The PDK used here is ASAP7 with modified .lib files: the timing, capacitance and power values were changed, while the .lef, .gds and wire RC files are unchanged. All results below are for the modified .lib, and differ from what the original PDK gives.

$ cat config.mk
export PLATFORM = asap7
export DESIGN_NAME = reg_file_sp
export DESIGN_NICKNAME = d
export VERILOG_FILES = /design/src/rtl/reg_file_pkg.sv /design/src/rtl/reg_file_sp_sp_unit.sv /design/src/rtl/reg_file_sp.sv
export SDC_FILE = /design/constraint.sdc
export NUM_CORES = 1
export LEC_CHECK = 0
export BUFFER_PORTS_ARGS = -buffer_cell BUFx3_ASAP7_75t_R
export CAP_MARGIN = 20
export CELL_PAD_IN_SITES_DETAIL_PLACEMENT = 1
export CELL_PAD_IN_SITES_GLOBAL_PLACEMENT = 2
export CORE_MARGIN = 1
export CORE_UTILIZATION = 33
export CORNER = TC
export DETAILED_ROUTE_END_ITERATION = 7
export PLACE_DENSITY_LB_ADDON = 0.05
export SLEW_MARGIN = 20
export SYNTH_ARGS = -nofsm -noshare
export SYNTH_HDL_FRONTEND = slang
export SYNTH_SLANG_ARGS = --single-unit
export TC_NLDM_LIB_FILES = /design/modified/asap7sc7p5t_AO_RVT_TT_nldm_211120.lib /design/modified/asap7sc7p5t_INVBUF_RVT_TT_nldm_220122.lib /design/modified/asap7sc7p5t_OA_RVT_TT_nldm_211120.lib /design/modified/asap7sc7p5t_SIMPLE_RVT_TT_nldm_211120.lib /design/modified/asap7sc7p5t_SEQ_RVT_TT_nldm_220123.lib
export TNS_END_PERCENT = 30
$ cat constraint.sdc
# times in ps, capacitances in fF
create_clock -name clk -period 430 [get_ports clk]
set_input_delay 86 -clock clk [delete_from_list [all_inputs] [get_ports clk]]
set_output_delay 86 -clock clk [all_outputs]
set_load 1 [all_outputs]
$ cat src/rtl/reg_file_pkg.sv
// Shared constants and SP operation encoding for the register file with stack pointer.
package reg_file_pkg;

  localparam int              DATA_W_DEF   = 8;
  localparam int              NREG_DEF     = 4;
  localparam logic [7:0]      SP_TOP_DEF   = 8'hFF;
  localparam logic [7:0]      SP_LIMIT_DEF = 8'hF0;

  typedef enum logic [1:0] {
    SP_HOLD = 2'd0,
    SP_PUSH = 2'd1,
    SP_POP  = 2'd2,
    SP_LOAD = 2'd3
  } sp_op_e;

endpackage

$ cat src/rtl/reg_file_sp_sp_unit.sv
// Stack pointer next-state logic: resolves push/pop/load and flags out-of-bounds requests.
module sp_unit
  import reg_file_pkg::*;
#(
  parameter int                 DATA_W   = DATA_W_DEF,
  parameter logic [DATA_W-1:0]  SP_TOP   = {DATA_W{1'b1}},
  parameter logic [DATA_W-1:0]  SP_LIMIT = {{(DATA_W-4){1'b1}}, 4'b0000}
) (
  input  logic [DATA_W-1:0] sp_cur,
  input  logic              sp_inc,
  input  logic              sp_dec,
  input  logic              wr_sp,
  input  logic [DATA_W-1:0] wdata,
  output logic [DATA_W-1:0] sp_nxt,
  output logic              ovf_p,
  output logic              unf_p
);

  sp_op_e op;

  // An explicit write to SP overrides any push/pop; opposing requests cancel.
  always_comb begin
    op = SP_HOLD;
    if (wr_sp)                op = SP_LOAD;
    else if (sp_dec && !sp_inc) op = SP_PUSH;
    else if (sp_inc && !sp_dec) op = SP_POP;
  end

  always_comb begin
    sp_nxt = sp_cur;
    ovf_p  = 1'b0;
    unf_p  = 1'b0;
    case (op)
      SP_LOAD: sp_nxt = wdata;
      SP_PUSH: if (sp_cur == SP_LIMIT) ovf_p = 1'b1;
               else sp_nxt = sp_cur - 1'b1;
      SP_POP:  if (sp_cur == SP_TOP) unf_p = 1'b1;
               else sp_nxt = sp_cur + 1'b1;
      default: sp_nxt = sp_cur;
    endcase
  end

endmodule

$ cat src/rtl/reg_file_sp.sv
// Parametrised register file with bounds-checked stack pointer, sticky error flags
// and optional same-cycle write-to-read bypass.
module reg_file_sp
  import reg_file_pkg::*;
#(
  parameter int                 DATA_W   = DATA_W_DEF,
  parameter int                 NREG     = NREG_DEF,
  parameter int                 SP_IDX   = NREG - 1,
  parameter logic [DATA_W-1:0]  SP_TOP   = {DATA_W{1'b1}},
  parameter logic [DATA_W-1:0]  SP_LIMIT = {{(DATA_W-4){1'b1}}, 4'b0000},
  parameter bit                 BYPASS   = 1'b1,
  localparam int                ADDR_W   = $clog2(NREG)
) (
  input  logic              clk,
  input  logic              rst,
  input  logic [ADDR_W-1:0] ra,
  input  logic [ADDR_W-1:0] rb,
  input  logic [ADDR_W-1:0] wa,
  input  logic [DATA_W-1:0] wdata,
  input  logic              wr_en,
  input  logic              sp_dec,
  input  logic              sp_inc,
  input  logic              err_clr,
  output logic [DATA_W-1:0] rd1,
  output logic [DATA_W-1:0] rd2,
  output logic [DATA_W-1:0] sp,
  output logic              sp_ovf,
  output logic              sp_unf
);

  logic [NREG-1:0][DATA_W-1:0] regs_q, regs_d;
  logic                        ovf_q, ovf_d, unf_q, unf_d;
  logic                        wr_sp, ovf_p, unf_p;
  logic [DATA_W-1:0]           sp_nxt;

  assign wr_sp = wr_en && (wa == ADDR_W'(SP_IDX));

  sp_unit #(
    .DATA_W  (DATA_W),
    .SP_TOP  (SP_TOP),
    .SP_LIMIT(SP_LIMIT)
  ) u_sp (
    .sp_cur (regs_q[SP_IDX]),
    .sp_inc (sp_inc),
    .sp_dec (sp_dec),
    .wr_sp  (wr_sp),
    .wdata  (wdata),
    .sp_nxt (sp_nxt),
    .ovf_p  (ovf_p),
    .unf_p  (unf_p)
  );

  // sp_unit already folds an SP-targeted write into sp_nxt, so SP is always taken from it.
  always_comb begin
    regs_d = regs_q;
    if (wr_en) regs_d[wa] = wdata;
    regs_d[SP_IDX] = sp_nxt;
    ovf_d = (ovf_q & ~err_clr) | ovf_p;
    unf_d = (unf_q & ~err_clr) | unf_p;
  end

  always_ff @(posedge clk) begin
    if (!rst) begin
      regs_q         <= '0;
      regs_q[SP_IDX] <= SP_TOP;
      ovf_q          <= 1'b0;
      unf_q          <= 1'b0;
    end else begin
      regs_q <= regs_d;
      ovf_q  <= ovf_d;
      unf_q  <= unf_d;
    end
  end

  always_comb begin
    rd1 = regs_q[ra];
    rd2 = regs_q[rb];
    if (BYPASS && wr_en && (wa == ra)) rd1 = wdata;
    if (BYPASS && wr_en && (wa == rb)) rd2 = wdata;
  end

  assign sp     = regs_q[SP_IDX];
  assign sp_ovf = ovf_q;
  assign sp_unf = unf_q;

endmodule

$ cat asap7_excerpts/config.mk
# Some lines of asap7/config.mk
# The design's config.mk overrides what is set with ?=.
export DONT_USE_CELLS          = *x1p*_ASAP7* *xp*_ASAP7*
export DONT_USE_CELLS          += SDF* ICG*
export IO_PLACER_H             ?= M4
export IO_PLACER_V             ?= M5
export PLACE_DENSITY ?= 0.60
export MIN_ROUTING_LAYER       ?= M2
export MIN_CLK_ROUTING_LAYER   ?= M4
export MAX_ROUTING_LAYER       ?= M7
$ cat asap7_excerpts/tech.lef
# Some lines of asap7/lef/asap7_tech_1x_201209.lef
LAYER M2
  TYPE ROUTING ;
  DIRECTION HORIZONTAL ;
  WIDTH 0.018 ;
  PITCH 0.045 0.036 ;
END M2
LAYER M3
  TYPE ROUTING ;
  DIRECTION VERTICAL ;
  PITCH 0.036 ;
  WIDTH 0.018 ;
END M3
LAYER M4
  TYPE ROUTING ;
  DIRECTION HORIZONTAL ;
  PITCH 0.048 ;
  WIDTH 0.024 ;
END M4
LAYER M5
  TYPE ROUTING ;
  DIRECTION VERTICAL ;
  PITCH 0.048 ;
  WIDTH 0.024 ;
END M5
LAYER M6
  TYPE ROUTING ;
  DIRECTION HORIZONTAL ;
  PITCH 0.064 ;
  WIDTH 0.032 ;
END M6
LAYER M7
  TYPE ROUTING ;
  DIRECTION VERTICAL ;
  PITCH 0.064 ;
  WIDTH 0.032 ;
  TYPE ROUTING ;
  DIRECTION VERTICAL ;
END M7
# Some lines of asap7/lef/asap7sc7p5t_28_R_1x_220121a.lef
SITE asap7sc7p5t
  CLASS CORE ;
  SIZE 0.054 BY 0.270 ;
END asap7sc7p5t
$ cat asap7_excerpts/setRC.tcl
# Some lines of asap7/setRC.tcl
# Resistance in kohm and capacitance in fF, per um of wire. Final timing uses extracted values instead.
set_layer_rc -layer M2 -resistance 4.62311E-02 -capacitance 1.84542E-01
set_layer_rc -layer M3 -resistance 3.63251E-02 -capacitance 1.53955E-01
set_layer_rc -layer M4 -resistance 2.03083E-02 -capacitance 1.89434E-01
set_layer_rc -layer M5 -resistance 1.93005E-02 -capacitance 1.71593E-01
set_layer_rc -layer M6 -resistance 1.18619E-02 -capacitance 1.76146E-01
set_layer_rc -layer M7 -resistance 1.25311E-02 -capacitance 1.47030E-01
set_wire_rc -signal -resistance 3.23151E-02 -capacitance 1.73323E-01
set_wire_rc -clock -resistance 5.13971E-02 -capacitance 1.44549E-01
$ cat asap7_excerpts/modified/cells.lib
/* Modified .lib (not the original ASAP7 values) */
/* An excerpt, not the whole library; the values are the modified ones that the flow read. Cells:
   for some kinds of gate, the type with the most instances after synthesis (run 1). It also covers
   part of the worst setup path after synthesis (run 1). Delay tables are given for some arcs of
   that path, cut to the rows and columns near its slews and loads. Of an arc's conditions, only
   those that set its delay on the path are kept. The other tables are samples, cut to their first
   index points. All files have the units and conditions of the first. Everything else is left out.
   */
/* /design/modified/asap7sc7p5t_AO_RVT_TT_nldm_211120.lib (modified) */
library (asap7sc7p5t_AO_RVT_TT_nldm_211120) {
  delay_model : table_lookup;
  capacitive_load_unit (1,ff);
  leakage_power_unit : "1pW";
  time_unit : "1ps";
  voltage_unit : "1V";
  nom_voltage : 0.7;
  lu_table_template (delay_template_7x7_x1) {
    variable_1 : input_net_transition;
    variable_2 : total_output_net_capacitance;
  }
  cell (AO221x1_ASAP7_75t_R) {
    area : 0.1458;
    leakage_power () {
      value : 103.302;
    }
    pin (Y) {
      direction : output;
      function : "(A1 * A2) + (B1 * B2) + (C)";
      max_capacitance : 46.08;
    }
    pin (A1) {
      direction : input;
      capacitance : 0.556854;
    }
    pin (A2) {
      direction : input;
      capacitance : 0.516375;
    }
    pin (B1) {
      direction : input;
      capacitance : 0.611046;
    }
    pin (B2) {
      direction : input;
      capacitance : 0.572246;
    }
    pin (C) {
      direction : input;
      capacitance : 0.568356;
    }
  }
  cell (AOI211x1_ASAP7_75t_R) {
    area : 0.17496;
    pin (Y) {
      direction : output;
      function : "(!A1 * !B * !C) + (!A2 * !B * !C)";
      max_capacitance : 46.08;
      timing () {
        related_pin : "B";
        timing_sense : negative_unate;
        timing_type : combinational;
        when : "(!A1 * A2 * !C)";
        cell_fall (delay_template_7x7_x1) {
          index_1 ("10, 20, 40");
          index_2 ("0.72, 1.44");
          values ( \
            "12.4355, 15.481", \
            "16.3216, 19.812", \
            "21.8812, 26.6261" \
          );
        }
      }
    }
    pin (A1) {
      direction : input;
      capacitance : 0.969195;
    }
    pin (A2) {
      direction : input;
      capacitance : 1.06797;
    }
    pin (B) {
      direction : input;
      capacitance : 1.03919;
    }
    pin (C) {
      direction : input;
      capacitance : 1.13774;
    }
  }
}
/* /design/modified/asap7sc7p5t_INVBUF_RVT_TT_nldm_220122.lib (modified) */
library (asap7sc7p5t_INVBUF_RVT_TT_nldm_211120) {
  lu_table_template (delay_template_7x7_x1) {
    variable_1 : input_net_transition;
    variable_2 : total_output_net_capacitance;
  }
  cell (BUFx2_ASAP7_75t_R) {
    area : 0.0729;
    leakage_power () {
      value : 117.326;
    }
    pin (Y) {
      direction : output;
      function : "A";
      max_capacitance : 92.16;
    }
    pin (A) {
      direction : input;
      capacitance : 0.45948;
    }
  }
  cell (BUFx6f_ASAP7_75t_R) {
    area : 0.1458;
    pin (Y) {
      direction : output;
      function : "A";
      max_capacitance : 184.32;
      timing () {
        related_pin : "A";
        timing_sense : positive_unate;
        timing_type : combinational;
        cell_fall (delay_template_7x7_x1) {
          index_1 ("5, 10, 20");
          index_2 ("5.76, 11.52, 23.04");
          values ( \
            "23.1735, 27.986, 36.5764", \
            "25.5183, 30.3406, 38.9441", \
            "30.053, 34.8758, 43.4588" \
          );
        }
      }
    }
    pin (A) {
      direction : input;
      capacitance : 1.03447;
    }
  }
  cell (INVx1_ASAP7_75t_R) {
    area : 0.04374;
    leakage_power () {
      value : 61.9021;
    }
    pin (Y) {
      direction : output;
      function : "!A";
      max_capacitance : 46.08;
      timing () {
        related_pin : "A";
        timing_sense : negative_unate;
        timing_type : combinational;
        cell_rise (delay_template_7x7_x1) {
          index_1 ("5, 10");
          index_2 ("0.72, 1.44, 2.88");
          values ( \
            "5.45665, 7.77459, 12.3046", \
            "6.87249, 9.17656, 13.6772" \
          );
        }
      }
    }
    pin (A) {
      direction : input;
      capacitance : 0.663323;
    }
  }
}
/* /design/modified/asap7sc7p5t_OA_RVT_TT_nldm_211120.lib (modified) */
library (asap7sc7p5t_OA_RVT_TT_nldm_211120) {
  lu_table_template (delay_template_7x7_x1) {
    variable_1 : input_net_transition;
    variable_2 : total_output_net_capacitance;
  }
  power_lut_template (power_template_7x7_x1) {
    variable_1 : input_transition_time;
    variable_2 : total_output_net_capacitance;
  }
  cell (OA211x2_ASAP7_75t_R) {
    area : 0.11664;
    leakage_power () {
      value : 182.213;
    }
    pin (Y) {
      direction : output;
      function : "(A1 * B * C) + (A2 * B * C)";
      max_capacitance : 92.16;
      internal_power () {
        related_pin : "C";
        when : "(!A1 * A2 * B)";
        rise_power (power_template_7x7_x1) {
          index_1 ("5, 10");
          index_2 ("1.44, 2.88, 5.76");
          values ( \
            "0.175153, 0.180906, 0.188257", \
            "0.173318, 0.179201, 0.187057" \
          );
        }
      }
    }
    pin (A1) {
      direction : input;
      capacitance : 0.429521;
    }
    pin (A2) {
      direction : input;
      capacitance : 0.454879;
    }
    pin (B) {
      direction : input;
      capacitance : 0.346555;
    }
    pin (C) {
      direction : input;
      capacitance : 0.35592;
    }
  }
  cell (OAI21x1_ASAP7_75t_R) {
    area : 0.11664;
    pin (Y) {
      direction : output;
      function : "(!A1 * !A2) + (!B)";
      max_capacitance : 46.08;
      timing () {
        related_pin : "A2";
        timing_sense : negative_unate;
        timing_type : combinational;
        cell_rise (delay_template_7x7_x1) {
          index_1 ("20, 40, 80");
          index_2 ("0.72, 1.44, 2.88");
          values ( \
            "14.8662, 18.0691, 23.9989", \
            "18.6594, 22.4825, 29.3037", \
            "24.0507, 28.7178, 37.2994" \
          );
        }
      }
    }
    pin (A1) {
      direction : input;
      capacitance : 0.978912;
    }
    pin (A2) {
      direction : input;
      capacitance : 0.838197;
    }
    pin (B) {
      direction : input;
      capacitance : 1.10061;
    }
  }
}
/* /design/modified/asap7sc7p5t_SIMPLE_RVT_TT_nldm_211120.lib (modified) */
library (asap7sc7p5t_SIMPLE_RVT_TT_nldm_211120) {
  lu_table_template (delay_template_7x7_x1) {
    variable_1 : input_net_transition;
    variable_2 : total_output_net_capacitance;
  }
  power_lut_template (power_template_7x7_x1) {
    variable_1 : input_transition_time;
    variable_2 : total_output_net_capacitance;
  }
  cell (AND3x1_ASAP7_75t_R) {
    area : 0.08748;
    leakage_power () {
      value : 100.76;
    }
    pin (Y) {
      direction : output;
      function : "(A * B * C)";
      max_capacitance : 46.08;
      timing () {
        related_pin : "C";
        timing_sense : positive_unate;
        timing_type : combinational;
        cell_rise (delay_template_7x7_x1) {
          index_1 ("20, 40, 80, 160");
          index_2 ("0.72, 1.44, 2.88");
          values ( \
            "36.7105, 41.9733, 51.0615", \
            "40.8022, 46.1941, 55.4188", \
            "47.0689, 52.574, 61.9702", \
            "55.9461, 61.739, 71.3805" \
          );
        }
      }
    }
    pin (A) {
      direction : input;
      capacitance : 0.642833;
    }
    pin (B) {
      direction : input;
      capacitance : 0.602786;
    }
    pin (C) {
      direction : input;
      capacitance : 0.601996;
    }
  }
  cell (FAx1_ASAP7_75t_R) {
    area : 0.20412;
    leakage_power () {
      value : 277.968;
    }
    pin (CON) {
      direction : output;
      function : "(!A * !B) + (!A * !CI) + (!B * !CI)";
      max_capacitance : 46.08;
      timing () {
        related_pin : "CI";
        timing_sense : negative_unate;
        timing_type : combinational;
        when : "(!A * B)";
        cell_rise (delay_template_7x7_x1) {
          index_1 ("5, 10, 20");
          index_2 ("2.88, 5.76, 11.52");
          values ( \
            "46.8717, 76.5082, 135.576", \
            "48.8736, 78.7882, 137.884", \
            "52.921, 82.7828, 141.856" \
          );
        }
      }
    }
    pin (SN) {
      direction : output;
      function : "(A * B * !CI) + (A * !B * CI) + (!A * B * CI) + (!A * !B * !CI)";
      max_capacitance : 46.08;
    }
    pin (A) {
      direction : input;
      capacitance : 1.66253;
    }
    pin (B) {
      direction : input;
      capacitance : 1.81701;
    }
    pin (CI) {
      direction : input;
      capacitance : 1.35996;
    }
  }
  cell (NAND2x1_ASAP7_75t_R) {
    area : 0.08748;
    leakage_power () {
      value : 144.152;
    }
    pin (Y) {
      direction : output;
      function : "(!A) + (!B)";
      max_capacitance : 46.08;
      timing () {
        related_pin : "A";
        timing_sense : negative_unate;
        timing_type : combinational;
        cell_rise (delay_template_7x7_x1) {
          index_1 ("5, 10");
          index_2 ("0.72, 1.44, 2.88");
          values ( \
            "11.2073, 14.4086, 20.6526", \
            "13.0599, 16.3663, 22.5895" \
          );
        }
      }
      internal_power () {
        related_pin : "B";
        rise_power (power_template_7x7_x1) {
          index_1 ("5, 10");
          index_2 ("0.72, 1.44");
          values ( \
            "0.122154, 0.127013", \
            "0.117348, 0.121155" \
          );
        }
      }
    }
    pin (A) {
      direction : input;
      capacitance : 0.871361;
    }
    pin (B) {
      direction : input;
      capacitance : 0.871491;
    }
  }
  cell (NOR2x1_ASAP7_75t_R) {
    area : 0.08748;
    leakage_power () {
      value : 72.2153;
    }
    pin (Y) {
      direction : output;
      function : "(!A * !B)";
      max_capacitance : 46.08;
      timing () {
        related_pin : "A";
        timing_sense : negative_unate;
        timing_type : combinational;
        cell_rise (delay_template_7x7_x1) {
          index_1 ("5, 10");
          index_2 ("0.72, 1.44, 2.88");
          values ( \
            "12.3449, 16.0767, 23.4285", \
            "14.3448, 18.1061, 25.4961" \
          );
        }
      }
    }
    pin (A) {
      direction : input;
      capacitance : 1.05143;
    }
    pin (B) {
      direction : input;
      capacitance : 1.06804;
    }
  }
  cell (OR3x1_ASAP7_75t_R) {
    area : 0.08748;
    leakage_power () {
      value : 88.9079;
    }
    pin (Y) {
      direction : output;
      function : "(A) + (B) + (C)";
      max_capacitance : 46.08;
      timing () {
        related_pin : "C";
        timing_sense : positive_unate;
        timing_type : combinational;
        cell_fall (delay_template_7x7_x1) {
          index_1 ("10, 20");
          index_2 ("0.72, 1.44, 2.88");
          values ( \
            "22.387, 25.1565, 29.7382", \
            "23.9951, 26.7608, 31.3235" \
          );
        }
      }
    }
    pin (A) {
      direction : input;
      capacitance : 0.727556;
    }
    pin (B) {
      direction : input;
      capacitance : 0.680266;
    }
    pin (C) {
      direction : input;
      capacitance : 0.680618;
    }
  }
  cell (XOR2x2_ASAP7_75t_R) {
    area : 0.16038;
    leakage_power () {
      value : 277.582;
    }
    pin (Y) {
      direction : output;
      function : "(A * !B) + (!A * B)";
      max_capacitance : 92.16;
      timing () {
        related_pin : "A";
        timing_sense : positive_unate;
        timing_type : combinational;
        when : "!B";
        cell_rise (delay_template_7x7_x1) {
          index_1 ("5, 10");
          index_2 ("1.44, 2.88");
          values ( \
            "30.9084, 36.1503", \
            "32.527, 37.7654" \
          );
        }
      }
    }
    pin (A) {
      direction : input;
      capacitance : 0.773503;
    }
    pin (B) {
      direction : input;
      capacitance : 0.816506;
    }
  }
}
/* /design/modified/asap7sc7p5t_SEQ_RVT_TT_nldm_220123.lib (modified) */
library (asap7sc7p5t_SEQ_RVT_TT_nldm_220123) {
  lu_table_template (delay_template_7x7) {
    variable_1 : input_net_transition;
    variable_2 : total_output_net_capacitance;
  }
  power_lut_template (passive_power_template_7x1) {
    variable_1 : input_transition_time;
  }
  cell (DFFHQNx1_ASAP7_75t_R) {
    area : 0.2916;
    leakage_power () {
      value : 229.737;
    }
    pin (QN) {
      direction : output;
      function : "IQN";
      max_capacitance : 46.08;
      timing () {
        related_pin : "CLK";
        timing_sense : non_unate;
        timing_type : rising_edge;
        cell_rise (delay_template_7x7) {
          index_1 ("5, 10");
          index_2 ("0.72, 1.44");
          values ( \
            "51.1053, 56.4168", \
            "52.9863, 58.3038" \
          );
        }
      }
    }
    pin (CLK) {
      direction : input;
      capacitance : 0.526957;
      internal_power () {
        when : "(!D * !QN)";
        fall_power (passive_power_template_7x1) {
          index_1 ("5, 10");
          values ( \
            "0.482023, 0.47914" \
          );
        }
      }
    }
    pin (D) {
      direction : input;
      capacitance : 0.620292;
    }
    ff (IQN,IQNN) {
      clocked_on : "CLK";
      next_state : "!D";
    }
  }
}
The following results are with the modified .lib, not the original.
Word level (Yosys, flattened, before mapping):

Index checks and enable logic that the tools add are counted.

* flip-flop bits (word level): 34
* input port bits: 20
* output and inout bits: 26
* logic and storage cells: 56

* $add $sub $neg: 2
* order comparisons: 4
* equality and inequality tests: 10
* multiplexer cells: 19
* bitwise operators: 5
* reduce and logical (&&, ||, !) cells: 10

Operator list (number)
* 2-to-1 mux 8 bit: 7
* binary-select mux 8 bit (select 2 bit): 2
* bitwise mux 32 bit: 1
* one-hot mux 8 bit (3 select lines): 1
* demux 8 bit (select 2 bit): 1
* == test 8 bit (second input constant): 2
* < comparator 2 x 3 -> 1 bit (second input constant): 3
* adder 8 x 1 -> 8 bit (second input constant): 1
* subtractor 8 x 1 -> 8 bit (second input constant): 1
* == test 2 bit (second input constant): 3
* logical AND 1 bit: 6
* 2-to-1 mux 2 bit: 3
* == test 2 bit: 2
* 2-to-1 mux 1 bit: 4
* inequality test 2 bit (second input constant): 2
* AND reduction 3 bit: 1
* nonzero test 3 bit: 1
* AND 1 bit: 2
* == test 2 x 1 -> 1 bit (second input constant): 1
* >= comparator 2 x 1 -> 1 bit (second input constant): 1
* logical NOT 1 bit: 2
* OR 1 bit: 2
* inverter 1 bit: 1

Logic depth before layout (Yosys ltp):

Gate-level depths: netlist (run 1).

* depth in word-level cells: 8
* depth in mapped cells: 10

Cells and area by module:

Synthesis (run 1) repeated with hierarchy kept, for this count alone.

* cells, all modules: 384
* area total of the unflattened synthesis: 43.973 um^2

Modules (own cells, without submodules)
* reg_file_sp: instances 1, cells each 300, area an instance 35.750 um^2
* sp_unit: instances 1, cells each 84, area an instance 8.223 um^2

Worst setup path before layout (run 1):

Ideal clock, no wire load.

* path type: input to register
* from: input port wa[0]
* to: register regs_q (netlist bit sp[6])
* arrival: 406.3 ps
* data required time: 407.0 ps
* slack: 0.7 ps
* stages on the path: 10
* path buffers: 2
* cell sequence: BUFx6f AND3x2 OR3x1 BUFx6f FAx1 AND3x1 AND3x1 AOI211x1 OAI21x1 AO221x1

* longest elaborated chain between the ends: 6
* elaborated cells between the ends (all ways): 11
* those cells by class: 6 x eq/ne; 2 x mux; 3 x reduce/logical

RTL lines
* start: declaration: line reg_file_sp.sv:18 `input logic [ADDR_W-1:0] wa,`
* == test 2 bit *: line reg_file_sp.sv:36 `assign wr_sp = wr_en && (wa == ADDR_W'(SP_IDX));`
* logical AND 1 bit *: line reg_file_sp.sv:36
* 2-to-1 mux 2 bit *: line reg_file_sp_sp_unit.sv:24 `if (wr_sp) op = SP_LOAD;`
* == test 2 bit / == test 2 x 1 -> 1 bit (equally long branches): line reg_file_sp_sp_unit.sv:33 `case (op)`
* inequality test 2 bit (no source line) / nonzero test 3 bit (equally long branches)
* AND reduction 3 bit (no source line)
* end signal: assignment: line reg_file_sp.sv:69 `regs_q <= regs_d;`
* end: declaration: line reg_file_sp.sv:31 `logic [NREG-1:0][DATA_W-1:0] regs_q, regs_d;`

Every way passes the cells marked *; elsewhere a longest branch is shown, timed or not.
A chain may end at the register's enable or synchronous reset.

Final worst setup path (run 1):

* from: register regs_q (netlist bit sp[5])
* to: output port rd2[5]

* longest elaborated chain between the ends: 3

RTL lines
* binary-select mux 8 bit (select 2 bit): line reg_file_sp.sv:77 `rd2 = regs_q[rb];`
* 2-to-1 mux 8 bit (not written as such): line reg_file_sp.sv:77
* 2-to-1 mux 8 bit: line reg_file_sp.sv:79 `if (BYPASS && wr_en && (wa == rb)) rd2 = wdata;`
* end: declaration: line reg_file_sp.sv:25 `output logic [DATA_W-1:0] rd2,`

No other way between the ends. The select of a mux whose other input is x is not followed.

Use of the excerpt's cells after synthesis (run 1):

Cells by type
* OA211x2: number 63, area of all instances 7.348 um^2
* NAND2x1: number 57, area of all instances 4.986 um^2
* BUFx2: number 48, area of all instances 3.499 um^2
* INVx1: number 37, area of all instances 1.618 um^2
* DFFHQNx1: number 34, area of all instances 9.914 um^2
* OR3x1: number 28, area of all instances 2.449 um^2
* BUFx6f: number 7, area of all instances 1.021 um^2
* AO221x1: number 6, area of all instances 0.875 um^2
* NOR2x1: number 6, area of all instances 0.525 um^2
* AND3x1: number 5, area of all instances 0.437 um^2
* XOR2x2: number 4, area of all instances 0.642 um^2
* OAI21x1: number 3, area of all instances 0.350 um^2
* AOI211x1: number 2, area of all instances 0.350 um^2
* FAx1: number 1, area of all instances 0.204 um^2
* types not in the excerpt (25): number 73, area of all instances 8.865 um^2
* all cells: number 374, area of all instances 43.084 um^2

Slew, load and delay along the worst setup path after synthesis (run 1):

Ideal clock, no wire load.

* path type: input to register
* input arrival: 86.0 ps

Arcs
* BUFx6f: pins A to Y, transitions fall to fall, input slew 0.0 ps, load capacitance 6.19 fF, arc delay 21.2 ps
* AND3x2: pins C to Y, transitions fall to fall, input slew 15.0 ps, load capacitance 2.22 fF, arc delay 32.4 ps
* OR3x1: pins C to Y, transitions fall to fall, input slew 16.3 ps, load capacitance 1.03 fF, arc delay 24.6 ps
* BUFx6f: pins A to Y, transitions fall to fall, input slew 10.9 ps, load capacitance 6.92 fF, arc delay 26.9 ps
* FAx1: pins CI to CON, transitions fall to rise, input slew 16.1 ps, load capacitance 3.07 fF, arc delay 53.3 ps
* AND3x1: pins C to Y, transitions rise to rise, input slew 94.9 ps, load capacitance 1.04 fF, arc delay 51.2 ps
* AND3x1: pins C to Y, transitions rise to rise, input slew 23.9 ps, load capacitance 1.45 fF, arc delay 42.8 ps
* AOI211x1: pins B to Y, transitions rise to fall, input slew 26.8 ps, load capacitance 0.84 fF, arc delay 18.9 ps
* OAI21x1: pins A2 to Y, transitions fall to rise, input slew 29.1 ps, load capacitance 0.61 fF, arc delay 16.1 ps
* AO221x1: pins B1 to Y, transitions rise to rise, input slew 17.6 ps, load capacitance 0.62 fF, arc delay 33.0 ps

* arrival: 406.3 ps
* data required time: 407.0 ps
* slack: 0.7 ps

The following results are with the modified .lib, not the original.
==> results.md, run 1 <==
- Setup violators final: 0
- FFs w/ async S/R, synth: 0%
- Post-place setup slack: 10.3 ps
- Grt ovf: 0
- Root Buffer: BUFx4
- Synth cell types: 39
- Full die area: 180 um2
- Routed Wire Length: 1.16 mm
- Total clock sinks: 34
- Synthesized area: 43.1 um2
- Final Net Count: 397
- Skew-Pair Late Insertion Delay: 74 ps
- Hold_buf cts: 0
- Via count: 3,390
- Startpoint Class: flip-flop
- Clk buf depth: 2
- Row count: 42
- Count leader, synth: OA211x2
- Syn Nets: 395
- Maximum number of pins on one net before global-route repair: 33
- #FFs+latches synth: 34
- Pwr Density: 5350 nW/um2
- Reg clk slew, reported paths: 29 ps
- Area share of the largest cell type after synthesis: 23.0%
- TritonCTS Buffers: 5
- Share of cells above drive strength 1: 45.2%
- Post-CTS setup buffer count: 0
- RSZ-0062 raised after global routing: no
- First-pass GRT wire length: 1.74 mm
- Number of global-route vias before repair: 3,161
- Design Area, Final: 46.0 um2
- Least-Margin Pin Slew: 122 ps
- WP data arrival: 322 ps
- Die Height: 13.4 um
- Slew Limit Fails: 0
- Post-synthesis sequential area ratio: 23.0%
- Routed Antenna Nets: 0
- TritonCTS clock tree: done
- Final period util: 94.9%
- Sum Neg Setup Slack: 0 ps
- Yosys warning total: 1
- Most frequent cells after synthesis: OA211x2, NAND2x1, BUFx2
- Final-report hold violation count: 0
- Max-slew headroom: 61.9%
- Crit. End Element: output pin
- Max cap viols: 0
- Xor/xnor share of the synthesized area: 3.05%
- RD Place Congestion: 0.588
- Initial core utilization: 33.3%
- Starting DRT DRC Count: 108
- Worst Hold Class: input port to flip-flop
- First-pass DRT Iterations: 4
- Filler instances: 798
- Core area: 129 um2
- Largest area contributor in the netlist: DFFHQNx1
- Peak fanout along the critical path: 6
- Area growth from synthesis to layout: 6.80%
- Kind of critical path: flip-flop to output pin
- Drt wl/cell: 2.51 um
- P_leak: 41.0 nW
- Fmax: 2.45 GHz
- Io pins: 46
- Dominant cells by area after synthesis: DFFHQNx1, OA211x2, NAND2x1, BUFx2, OR3x1
- Cells after Synth: 374
- DP Area: 45.3 um2
- Syn_area_per_cell: 0.115 um2
- IR drop worst, VDD: 1.09 mV
- Hold_ws: 43.5 ps
- # DRC: 0
- Status: finished clean
- Final worst path period need: 408 ps
- Clk_skew: 4.36 ps
- Antenna diodes: 0
- CTS resizes: 0
- Port-buffer cells: 45
- Largest family of logic cells by synthesized area: compound AO/OA/AOI/OAI gates
- Synth Flop Type: DFFHQNx1
- Simple-gate share of the synthesized area: 27.3%
- Gr usage total: 7.96%
- Compound-gate portion of the synthesized area: 30.2%
- Final worst slack: 21.9 ps
- Die Width: 13.4 um
- Fin util: 35.6%
- Final HPWL DP: 827 um
- Via-to-Cell Ratio: 7.37
- CP required: 344 ps
- H-tree depth: 2
- Adder-cell share of the synthesized area: 0.474%
[cells by family (layout without fill, tap and decap cells)]
| logic type | Yosys count | count (layout) |
|---|---|---|
| adders and majority gates | 1 | 1 |
| xor gates and xnor gates | 8 | 8 |
| AOI/OAI and AO/OA | 108 | 108 |
| buffers and inverters | 99 | 101 |
| and+or+nand+nor | 124 | 124 |
| DFF | 34 | 34 |
[stage by stage]
stage | std cells | power (W)
3_3_place_gp | 453 | 0.000198
5_1_grt | 460 | 0.000257
3_5_place_dp | 453 | 0.000198
4_1_cts | 460 | 0.000248
6_report | 460 | 0.000246
2_1_floorplan | 374 | 0.000179
[power by group]
part           leakage [nW]  internal (W)  total [W]  switching, W
registers              7.56     0.0000850  0.0000927    0.00000771
clock network         0.689     0.0000174  0.0000521     0.0000347
logic                  32.7     0.0000487   0.000101     0.0000526
total                  41.0      0.000151   0.000246     0.0000950
[path summary, 6_finish.rpt]
kind,slack (ps),to,cells after the start,start
worst max-delay path,22,rd2[5],6,sp[5]
worst min-delay path,43,sp_ovf,3,err_clr
worst min register to register,79,sp_ovf,2,sp_ovf
worst max register to register,89,sp[6],5,sp[2]
[area by class of cell]
| type | instances | area [um2] | area share [%] |
|---|---|---|---|
| clock buffer | 7 | 0.685 | 1.49 |
| inverter | 37 | 1.62 | 3.52 |
| multi-input combinational | 241 | 26.3 | 57.2 |
| sequential | 34 | 9.91 | 21.5 |
| tap | 84 | 2.45 | 5.32 |
| timing repair buffer | 57 | 5.04 | 11.0 |
[per-layer routing]
metal	track usage (%)	share of wire [%]	wire length (um)	up-vias
M3	15.2	47	542	145
M5	2.13	2.4	28	0
M1	-	-	-	1286
M4	2.13	5.4	63	32
M6	0	0	0	0
M7	0	0	0	-
M2	19.3	45	522	1927
[registers in the layout, summed over array words and instances (netlist names)]
| signal | flops |
|---|---|
| sp_unf | 1 |
| sp | 8 |
| sp_ovf | 1 |
| regs_q | 24 |
[worst max-delay path: stages, from the launching register on]
cell      delay, ps
DFFHQNx1         85
BUFx3            43
NAND2x1          11
OA211x2          43
OR3x1            23
OA21x2           18
BUFx3            23
[layout by cell type (no fill, tap or decap), types with 3 or more instances in the layout]
master,n
NOR3x1,3
OA211x2,63
OAI21x1,3
AO21x1,4
OR4x1,6
DFFHQNx1,34
XOR2x2,4
OR3x1,28
OR2x2,3
AO221x1,6
INVx1,37
NAND2x1,57
NOR2x1,6
BUFx4,5
OA21x2,21
AND4x1,4
BUFx3,58
AND2x2,4
OR5x1,3
AND3x1,5
Power figures use the tool's default switching activity.
==> run 2: changes to the inputs <==
- CORE_MARGIN: 1 -> 1.2
The following results are with the modified .lib, not the original.
==> results.md, run 2 (synthesis gave the netlist of run 1 again) <==
- Status: finished clean
- Final period util: 92.1% (-2.8 points)
- Io pins: 46 (unchanged)
- R2r endpoint: sp[6]
- Max-slew headroom: 61.6% (-0.34 points)
- Hold worst-path end: sp_ovf
- Clk buf depth: 2 (unchanged)
- Die Height: 13.8 um (+3.0%)
- Peak fanout along the critical path: 12 (+6)
- Pwr Density: 5660 nW/um2 (+5.8%)
- Filler instances: 795 (-0.38%)
- Post-Layout Cell Count: 458 (-0.43%)
- Cell chain of the critical path: NAND2x1 -> OA211x2 -> OR3x1 -> OA21x2 -> BUFx3
- Die Width: 13.8 um (+3.0%)
- Final-report hold violation count: 0 (unchanged)
- H-tree depth: 2 (unchanged)
- Core area: 126 um2 (-2.8%)
- M4 WL: 62 um (-1.6%)
- Power, Total: 0.000262 W (+6.6%)
- Full die area: 191 um2 (+6.0%)
- Starting DRT DRC Count: 96 (-11%)
- Slew Limit Fails: 0 (unchanged)
- RD Place Congestion: 0.533 (-9.4%)
- Crit path largest cell delay: 113 ps (+27 ps)
- Port-buffer cells: 45 (unchanged)
- DRT M2 WL: 517 um (-0.96%)
- Final HPWL DP: 841 um (+1.7%)
- CP top delay family: flip-flops
- Maximum number of pins on one net before global-route repair: 33 (unchanged)
- Least-Margin Pin Slew: 123 ps (+1.10 ps)
- Min-delay src: err_clr
- Antenna diodes: 0 (unchanged)
- Gr usage total: 7.34% (-0.62 points)
- Routed Wire Length: 1.15 mm (-0.35%)
- P_leak: 41.5 nW (+1.4%)
- Design Area, Final: 46.4 um2 (+0.76%)
- Hold path depth: 3 (unchanged)
- Fmax: 2.52 GHz (+3.0%)
- Share of cells above drive strength 1: 45.2% (unchanged)
- Max cap viols: 0 (unchanged)
- Final worst path period need: 396 ps (-11.9 ps)
- RSZ-0062 raised after global routing: no
- Grt ovf: 0 (unchanged)
- Row count: 41 (-2.4%)
- Reg2Reg Setup Slack: 90 ps (+2 ps)
- Placed insts: 450 (-0.66%)
- First-pass DRT Iterations: 4 (unchanged)
- Sum Neg Setup Slack: 0 ps (unchanged)
- Reg with most FFs: regs_q
- CP required: 344 ps (about the same)
- TritonCTS Buffers: 5 (unchanged)
- Area growth from synthesis to layout: 7.61%
- Via-to-Cell Ratio: 7.18 (-2.6%)
- Kind of critical path: flip-flop to output pin
- Most frequent cells in the layout: OA211x2, NAND2x1, BUFx3
- Post-CTS setup buffer count: 0 (unchanged)
- M3 WL: 535 um (-1.3%)
- IR drop worst, VDD: 1.21 mV (+12%)
- # DRC: 0 (unchanged)
- Startpoint Class: flip-flop
- Crit Reg-Reg Startpoint: sp[2]
- Largest register FFs: 24 (unchanged)
- TritonCTS clock tree: done
- Number of global-route vias before repair: 3,231 (+2.2%)
- WP data arrival: 310 ps (-12 ps)
- Via count: 3,288 (-3.0%)
- DP Area: 45.2 um2 (-0.19%)
- Final Net Count: 396 (-0.25%)
- Hold_buf cts: 0 (unchanged)
- Clk_skew: 2.84 ps (-1.52 ps)
- Skew-Pair Late Insertion Delay: 74 ps (about the same)
- Total clock sinks: 34 (unchanged)
- Root Buffer: BUFx4
- First-pass GRT wire length: 1.74 mm (-0.17%)
- CP bufs+invs: 1 (-1)
- Drt wl/cell: 2.52 um (about the same)
- Hold_ws: 42.3 ps (-1.17 ps)
- Most common cell after layout, fill and taps aside: OA211x2
- CP max stage cell: DFFHQNx1
- Crit. End Element: output pin
- Worst reg-to-reg path cell count: 5 (unchanged)
- Reg clk slew, reported paths: 30 ps (about the same)
- Initial core utilization: 34.3% (+0.98 points)
- Routed Antenna Nets: 0 (unchanged)
- Setup violators final: 0 (unchanged)
- CTS resizes: 0 (unchanged)
- Worst Hold Class: input port to flip-flop
-- run 2: cell types whose count changed in the layout (fill, tap and decap cells not counted) --
| cell | previous run | this run |
|---|---|---|
| BUFx10 | 0 | 3 |
| BUFx6f | 1 | 2 |
| BUFx3 | 58 | 54 |
-- run 2: power by group --
group,switching [W],leakage (nW),internal [W]
Combinational,0.0000518,32.7,0.0000485
Sequential,0.00000800,7.56,0.0000850
Clock,0.0000375,1.31,0.0000315
Total,0.0000973,41.5,0.000165
-- run 2: per-stage QoR --
stage	util (%)	worst slack (ps)
2_1_floorplan	-	0.700
3_3_place_gp	36.0	13.1
3_5_place_dp	36.0	10.3
4_1_cts	36.9	30.6
5_1_grt	36.9	20.7
6_report	36.9	33.8
-- run 2: worst max path at each step --
stage	start	end	slack, ps	cells after the start
final	sp[2]	rd2[2]	34	5
after global routing	sp[2]	rd2[2]	21	5
after CTS	sp[2]	rd1[2]	31	5
after detailed placement	wr_en	sp[6]	10	9
after global placement	wr_en	sp[6]	13	9
after floorplan	wa[0]	sp[6]	0.7	10
-- run 2: final cells by class --
class | instances | area (um2) | area share, %
clock buffers | 8 | 1.12 | 2.42
repair buffers | 56 | 5.02 | 10.8
well taps | 82 | 2.39 | 5.16
multi-input cells | 241 | 26.3 | 56.7
inverters | 37 | 1.62 | 3.49
flip-flops and latches | 34 | 9.91 | 21.4
-- run 2: routing by layer --
layer / vias up / GRT usage [%] / share of wire [%]
M1: 1287 / - / -
M2: 1860 / 16.9 / 45
M3: 110 / 14.3 / 46
M4: 31 / 2.22 / 5.4
M5: 0 / 2.38 / 3.1
M6: 0 / 0 / 0
M7: - / 0 / 0
-- run 2: worst min-delay path: stages --
cell and delay (ps):
BUFx3 17, OA21x2 21, NOR2x1 11
==> run 3: changes to the inputs <==
- REMOVE_ABC_BUFFERS: unset -> 1
The following results are with the modified .lib, not the original.
==> results.md, run 3 (synthesis gave the netlist of run 1 again) <==
- Filler instances: 785 (-1.3%)
- CP max stage cell: DFFHQNx1
- Area growth from synthesis to layout: 6.80%
- Crit Reg-Reg Startpoint: sp[2]
- Reg2Reg Setup Slack: 95 ps (+4 ps)
- Via-to-Cell Ratio: 7.32 (+2.0%)
- Hold path depth: 3 (unchanged)
- Final worst slack: 33.1 ps (-0.757 ps)
- # DRC: 0 (unchanged)
- Register area: 9.91 um2 (unchanged)
- Skew-Pair Late Insertion Delay: 74 ps (about the same)
- Max cap viols: 0 (unchanged)
- First-pass DRT Iterations: 4 (unchanged)
- TritonCTS clock tree: done
- M3 WL: 517 um (-3.4%)
- Worst reg-to-reg path cell count: 5 (unchanged)
- Switching power: 0.0000941 W (-3.3%)
- Routed Antenna Nets: 0 (unchanged)
- Starting DRT DRC Count: 67 (-30%)
- Final Net Count: 397 (+0.25%)
- Initial core utilization: 34.3% (unchanged)
- Share of cells above drive strength 1: 45.2% (unchanged)
- Crit path largest cell delay: 78 ps (-34 ps)
- Row count: 41 (unchanged)
- Placed insts: 451 (+0.22%)
- Reg with most FFs: regs_q
- Hold worst-path end: sp_ovf
- Post-place setup slack: 7.77 ps (-2.51 ps)
- Final-report hold violation count: 0 (unchanged)
- Post-Layout Cell Count: 458 (unchanged)
- Int Pwr: 0.000151 W (-8.6%)
- Io pins: 46 (unchanged)
- Drt wl/cell: 2.42 um (-3.9%)
- Hold_ws: 44.0 ps (+1.73 ps)
- Routed Wire Length: 1.11 mm (-3.9%)
- Logic pwr share: 40.6% (+2.3 points)
- Slew Limit Fails: 0 (unchanged)
- Reg clk slew, reported paths: 30 ps (about the same)
- IR drop worst, VDD: 1.21 mV (+0.16%)
- RSZ-0062 raised after global routing: no
- Antenna diodes: 0 (unchanged)
- Fmax: 2.52 GHz (-0.19%)
- Grt ovf: 0 (unchanged)
- DRT M2 WL: 517 um (unchanged)
- Startpoint Class: flip-flop
- M4 WL: 44 um (-29%)
- Pwr Density: 5330 nW/um2 (-5.9%)
- Post-CTS setup buffer count: 0 (unchanged)
- CTS resizes: 0 (unchanged)
- RD Place Congestion: 0.547 (+2.6%)
- Maximum number of pins on one net before global-route repair: 33 (unchanged)
- Critical path depth in cells: 6 (+1)
- Core area: 126 um2 (unchanged)
- Final period util: 92.3% (+0.18 points)
- Port-buffer cells: 45 (unchanged)
- CP bufs+invs: 2 (+1)
- Min-delay src: err_clr
- Clock Power Share: 21.3% (-5.0 points)
- First-pass GRT wire length: 1.70 mm (-2.4%)
- Crit. End Element: output pin
- Total clock sinks: 34 (unchanged)
- Sum Neg Setup Slack: 0 ps (unchanged)
- Most frequent cells in the layout: OA211x2, NAND2x1, BUFx3
- Final worst path period need: 397 ps (+0.757 ps)
- Die Height: 13.8 um (unchanged)
- Least-Margin Pin Slew: 122 ps (-1.28 ps)
- Status: finished clean
- Clk_skew: 4.44 ps (+1.60 ps)
- Clk buf depth: 2 (unchanged)
- H-tree depth: 2 (unchanged)
- Multi-input gate area: 26.3 um2 (unchanged)
- CP required: 344 ps (about the same)
- Sw Share: 38.4% (+1.3 points)
- Root Buffer: BUFx4
- P_leak: 41.0 nW (-1.2%)
- Largest register FFs: 24 (unchanged)
- Peak fanout along the critical path: 5 (-7)
- Number of global-route vias before repair: 3,187 (-1.4%)
- Kind of critical path: flip-flop to output pin
- Die Width: 13.8 um (unchanged)
- Critical Path Most Common Cell: BUFx3
- Most common cell after layout, fill and taps aside: OA211x2
- Max-slew headroom: 62.0% (+0.40 points)
- Hold_buf cts: 0 (unchanged)
- CP top delay family: flip-flops
- TritonCTS Buffers: 5 (unchanged)
- WP data arrival: 311 ps (about the same)
- Final HPWL DP: 806 um (-4.2%)
- R2r endpoint: sp[7]
- Setup violators final: 0 (unchanged)
- Worst Hold Class: input port to flip-flop
- Gr usage total: 7.02% (-0.32 points)
- Sequential Power Share: 38.2% (+2.8 points)
- Cell chain of the critical path: BUFx3 -> NAND2x1 -> OA211x2 -> OR3x1 -> OA21x2 -> BUFx3
- Full die area: 191 um2 (unchanged)
- Via count: 3,354 (+2.0%)
[run 3: changes by cell type in the layout (fill, tap and decap cells not counted)]
cell    previous run  this run
BUFx3             54        57
BUFx10             3         0
[run 3: area by class of cell]
type	count	area share [%]
tap	82	5.20
timing repair buffer	57	11.1
clock buffer	7	1.49
inverter	37	3.52
multi-input combinational	241	57.2
sequential	34	21.5
[run 3: worst min-delay path, stage by stage]
cell and delay [ps]:
BUFx3 17, OA21x2 21, NOR2x1 11
[run 3: power by group through the flow]
stage	logic (W)	registers, W	clock network [W]
6_report	0.0000994	0.0000935	0.0000521
5_1_grt	0.000106	0.0000941	0.0000568
4_1_cts	0.000100	0.0000936	0.0000541
3_5_place_dp	0.0000997	0.0000970	0
3_3_place_gp	0.000100	0.0000970	0
2_1_floorplan	0.0000669	0.0000975	0
[run 3: routing by layer]
metal | vias up | part of all wire (%) | global-route usage [%]
M1 | 1287 | - | -
M2 | 1943 | 47 | 16.9
M3 | 97 | 47 | 13.4
M4 | 27 | 4.0 | 1.81
M5 | 0 | 2.5 | 2.10
M6 | 0 | 0 | 0
M7 | - | 0 | 0
[run 3: through the flow]
| step | area (um2) | util [%] | power, W |
|---|---|---|---|
| finish | 46.0 | 36.7 | 0.000245 |
| global route | 46.0 | 36.7 | 0.000256 |
| CTS | 46.0 | 36.7 | 0.000248 |
| detailed placement | 45.3 | 36.1 | 0.000197 |
| global placement | 45.3 | 36.1 | 0.000197 |
| floorplan | 37.8 | - | 0.000164 |
[run 3: worst max-delay path by stage]
| stage | slack, ps | start | end |
|---|---|---|---|
| 6_report | 33 | sp[5] | rd2[5] |
| 5_1_grt | 21 | sp[2] | rd1[2] |
| 4_1_cts | 31 | sp[5] | rd2[5] |
| 3_5_place_dp | 8 | wr_en | sp[6] |
| 3_3_place_gp | 7 | wr_en | sp[6] |
| 2_1_floorplan | 3 | wa[0] | sp[6] |
